===== src/rtl/fft_out_reorder.sv =====
// Reorders one bit-reversed FFT output frame into natural bin order.
// A ping-pong buffer lets back-to-back frames stream without gaps.
module fft_out_reorder #(
    parameter int unsigned N     = 64,
    parameter int unsigned WIDTH = 8,
    localparam int unsigned LOGN = $clog2(N)
) (
    input  logic             clk,
    input  logic             rst_n,
    input  logic             enable_in,
    input  logic [WIDTH-1:0] in_re,
    input  logic [WIDTH-1:0] in_im,
    output logic             enable_out,
    output logic [WIDTH-1:0] out_re,
    output logic [WIDTH-1:0] out_im,
    output logic [LOGN-1:0]  out_idx
);

    typedef enum logic {StIdle, StRead} state_e;

    localparam logic [LOGN-1:0] LastIdx = LOGN'(N - 1);

    logic [2*WIDTH-1:0] mem [2*N];
    logic [LOGN-1:0]    wr_cnt;
    logic [LOGN-1:0]    rd_cnt;
    logic               wr_bank;
    logic               rd_bank;
    state_e             state;
    logic               frame_done;
    logic [2*WIDTH-1:0] rd_data;

    function automatic logic [LOGN-1:0] bitrev(input logic [LOGN-1:0] v);
        logic [LOGN-1:0] r;
        for (int i = 0; i < int'(LOGN); i++) begin
            r[i] = v[LOGN-1-i];
        end
        return r;
    endfunction

    assign frame_done = enable_in && (wr_cnt == LastIdx);
    assign rd_data    = mem[{rd_bank, bitrev(rd_cnt)}];

    // Storage is deliberately left unreset.
    always_ff @(posedge clk) begin
        if (enable_in) begin
            mem[{wr_bank, wr_cnt}] <= {in_re, in_im};
        end
    end

    always_ff @(posedge clk or negedge rst_n) begin
        if (!rst_n) begin
            wr_cnt     <= '0;
            wr_bank    <= 1'b0;
            rd_cnt     <= '0;
            rd_bank    <= 1'b0;
            state      <= StIdle;
            enable_out <= 1'b0;
            out_re     <= '0;
            out_im     <= '0;
            out_idx    <= '0;
        end else begin
            // wr_cnt wraps to 0 on frame completion since N is a power of two.
            if (enable_in) begin
                wr_cnt <= wr_cnt + 1'b1;
                if (frame_done) begin
                    wr_bank <= ~wr_bank;
                end
            end else begin
                wr_cnt <= '0;
            end

            case (state)
                StIdle: begin
                    enable_out <= 1'b0;
                    out_re     <= '0;
                    out_im     <= '0;
                    out_idx    <= '0;
                    if (frame_done) begin
                        state   <= StRead;
                        rd_bank <= wr_bank;
                        rd_cnt  <= '0;
                    end
                end
                StRead: begin
                    enable_out       <= 1'b1;
                    {out_re, out_im} <= rd_data;
                    out_idx          <= rd_cnt;
                    rd_cnt           <= rd_cnt + 1'b1;
                    // A frame finishing on the last read keeps the stream gapless.
                    if (frame_done) begin
                        rd_bank <= wr_bank;
                        rd_cnt  <= '0;
                    end else if (rd_cnt == LastIdx) begin
                        state <= StIdle;
                    end
                end
            endcase
        end
    end

endmodule


===== config.mk =====
export PLATFORM = asap7
export DESIGN_NAME = fft_out_reorder
export DESIGN_NICKNAME = d
export VERILOG_FILES = /design/src/rtl/fft_out_reorder.sv
export SDC_FILE = /design/constraint.sdc
export NUM_CORES = 2
export LEC_CHECK = 0
export BUFFER_PORTS_ARGS = -buffer_cell BUFx2_ASAP7_75t_R
export CORE_ASPECT_RATIO = 1.1
export CORE_UTILIZATION = 60
export CORNER = BC
export CTS_CLUSTER_DIAMETER = 5
export DETAILED_ROUTE_END_ITERATION = 7
export PLACE_DENSITY = 0.82
export SKIP_CTS_REPAIR_TIMING = 1
export SLEW_MARGIN = 20
export SYNTH_ARGS = -nofsm -noshare
export SYNTH_HDL_FRONTEND = slang
export SYNTH_SLANG_ARGS = --single-unit
export TNS_END_PERCENT = 50

===== constraint.sdc =====
# times in ps, capacitances in fF
create_clock -name clk -period 370 [get_ports clk]
set_clock_uncertainty 15 [all_clocks]
set_input_delay 0 -clock clk [delete_from_list [all_inputs] [get_ports clk]]
set_output_delay 0 -clock clk [all_outputs]
set_load 5 [all_outputs]

==> reports/qor.txt <==
status -> finished clean
worst min path class -> primary input to flip-flop
M3 usage -> 32.43%
number of synthesized register bits -> 2,086
PortBufs -> 41
slew margin rel. -> 21.06%
# diodes -> 0
# rows -> 185
net count reported at finish -> 10,460
top cells by count, synth -> 2,584 x AO21x1, 2,048 x DFFHQNx1, 2,033 x NOR2x1, 958 x BUFx2, 602 x AND2x2
router iterations before antenna repair -> 8
Max-Cap Viols -> 0
gr usage total -> 15.68%
YS warnings -> 1
Layout Cells excl Fill -> 11,080
worst-case reg-to-reg path depth -> 9
FF-to-FF setup slack -> 0.4 ps
TritonCTS clock tree -> done
RSZ-0062 raised after global routing -> false
Crit Reg-Reg Startpoint -> rd_cnt[5]$_DFFE_PN0P_
Max Clk Rate -> 2705 MHz
Worst-path clk slew -> 12 ps
WHS Path Cells -> 6
WHS Endpoint -> mem[88][14]$_DFFE_PP_
Worst Max-Slew Pin Slew -> 252.6 ps
Yosys cell types -> 38
placed cells -> 10,580
minimum clock period -> 369.6 ps
register area -> 611.6 µm²
Setup crit end kind -> flip-flop
number of global-route vias before repair -> 84,590
Starting Density -> 60.43%
top-count cell post-synth -> AO21x1
fraction of layout cells with a size suffix above 1 -> 21.37%
Synth top area share -> 43.41%
number of setup violations in the final report -> 0
DRC -> 0
Post-Route WL -> 34,480 µm
Die Y -> 52.22 µm
Clock Latency Late Sink -> 100 ps
P&R area growth vs syn -> 7.889%
Slew Limit Fails -> 0
Peak VDD IR -> 8.216 mV
hold slack -> 1.118 ps
post-synthesis async set-or-reset flop share -> 1.822%
Pwr Total -> 22,890 µW
root buf cell -> BUFx16f
nature of the critical path startpoint -> flip-flop
main area contributors after synthesis -> DFFHQNx1 43%, AO21x1 16%, NOR2x1 13%, BUFx2 5.1%, OA211x2 4.6%
Crit Path Max Fanout -> 72
crit path from -> rd_cnt[5]$_DFFE_PN0P_
remaining global-route overflow -> 0
DR WL/cell -> 3.113 µm
Post-Syn Area per Cell -> 0.1281 µm²
crit path kind -> flip-flop to flip-flop
# fillers -> 10,060
ys flop type -> DFFHQNx1
# IOs -> 42
Via density -> 8.662
H-tree depth reported by CTS -> 4
Initial DRC Count -> 2,364
DR vias -> 95,930
sequential share of the synthesized area -> 44.46%
DP Wirelength -> 20,800 µm
die area -> 2488 µm²
Pwr Density -> 15,420 nW/µm²
CP cell instances -> BUFx6f > BUFx6f > OR2x2 > OA211x2 > AOI211x1 > OR4x1 > AO33x2 > OR5x1 > OA211x2
CP Depth -> 9
post-place setup slack -> 22.13 ps
first-pass GRT wire length -> 49,130 µm
Die W -> 47.65 µm
core area -> 2277 µm²
dominant cell type by area after synthesis -> DFFHQNx1
Top Family by Delay on Critical Path -> simple AND/OR/NAND/NOR gates
setup ws final -> 0.3597 ps
area of the multi-input gates -> 665.5 µm²
final worst-path cycle share -> 99.90%
M2 Use GR -> 35.44%
clk sink count -> 2,086
largest net degree at the start of global routing -> 92
data arrival time of the critical path -> 440 ps
Final ANT Viol Nets -> 0
critical path's slowest cell -> DFFASRHQNx1
Post-Synthesis Cell Area -> 1376 µm²
gpl congestion -> 0.6133
worst path bufs/invs -> 2
Hold Crit Start -> in_re[6]
Critical Path RT -> 441 ps
GRT busiest layer -> M2
CP max stage delay -> 48 ps
Clock Path Buffers -> 3
r2r endpoint -> out_re[6]$_DFF_PN0_
post-route setup TNS -> 0 ps
M4 Resource Use GR -> 5.250%
CTS buffer count -> 190
Leak -> 1.046 µW
final hold vios -> 0
Synth Instances -> 10,740
==> final cells by class <==
type                       count  share of cell area [%]
multi-input combinational   7140                   44.84
clock buffer                 257                   6.734
tie                           38                  0.1120
clock inverter               103                   1.405
timing repair buffer         520                   3.401
inverter                     468                   1.389
sequential                  2086                   41.21
tap                          463                  0.9097
==> power breakdown <==
part	switching, µW	internal [µW]	total [µW]
Combinational	551	594	1140
Clock	4120	8410	12500
Sequential	243	8960	9210
Total	4910	18000	22900
==> cells in the final DEF, fill, tap and decap left out, drive strengths merged <==
cell	count
AO21	2584
DFFHQN	2048
NOR2	2033
BUF	777
AND2	602
OA211	546
INV	530
NAND2	495
OR3	113
OR2	110
AND3	109
AOI211	89
OR4	82
AO22	71
OAI21	66
OA21	59
CKINVDC	41
DFFASRHQN	38
TIEHI	38
AO221	30
AO222	23
OR5	22
OA33	21
AOI22	18
AO33	17
AOI21	14
AO32	13
AND4	7
AOI221	5
OAI22	4
XNOR2	3
XOR2	2
AO211	1
AND5	1
==> worst max path at each step <==
stage,end,slack [ps]
final,out_re[6]$_DFF_PN0_,0.4
after global routing,out_re[6]$_DFF_PN0_,4
after CTS,out_im[7]$_DFF_PN0_,14
after detailed placement,out_im[7]$_DFF_PN0_,22
after global placement,out_im[7]$_DFF_PN0_,28
after floorplan,out_re[7]$_DFF_PN0_,102
==> worst register-to-register path: stages, from the launching register on <==
cell and delay, ps:
DFFASRHQNx1 48, BUFx6f 24, BUFx6f 32, OR2x2 78, OA211x2 20, AOI211x1 8, OR4x1 30, AO33x2 34
OR5x1 39, OA211x2 31
==> logic make-up (layout without fill, tap and decap cells) <==
logic type / count (synthesis) / after routing / synth area share (%)
and+or+nand+nor: 3574 / 3574 / 22.87
buffers and inverters: 1512 / 1348 / 7.172
other: 1 / 38 / 0.003180
AOI/OAI and AO/OA: 3561 / 3561 / 25.44
DFF: 2086 / 2086 / 44.46
xor gates and xnor gates: 5 / 5 / 0.05829
==> per-stage QoR <==
step           cell area [µm²]  utilization [%]
2_1_floorplan             1377                -
5_1_grt                   1484            65.19
3_3_place_gp              1353            59.43
3_5_place_dp              1353            59.43
4_1_cts                   1474            64.74
6_report                  1484            65.19
==> sequential cells by signal, indices dropped and copies added (netlist names) <==
register    flops
enable_out      1
mem          2048
out_idx         6
out_im          8
out_re          8
rd_bank         1
rd_cnt          6
state           1
wr_bank         1
wr_cnt          6
==> per-layer routing <==
layer  routed length (µm)  up-vias
M3                  16630     7818
M6                     36        4
M1                      -    35280
M5                   1240       24
M7                      5        -
M2                  10740    52050
M4                   5829      752
No activity file was read; power rests on OpenSTA's default activity.
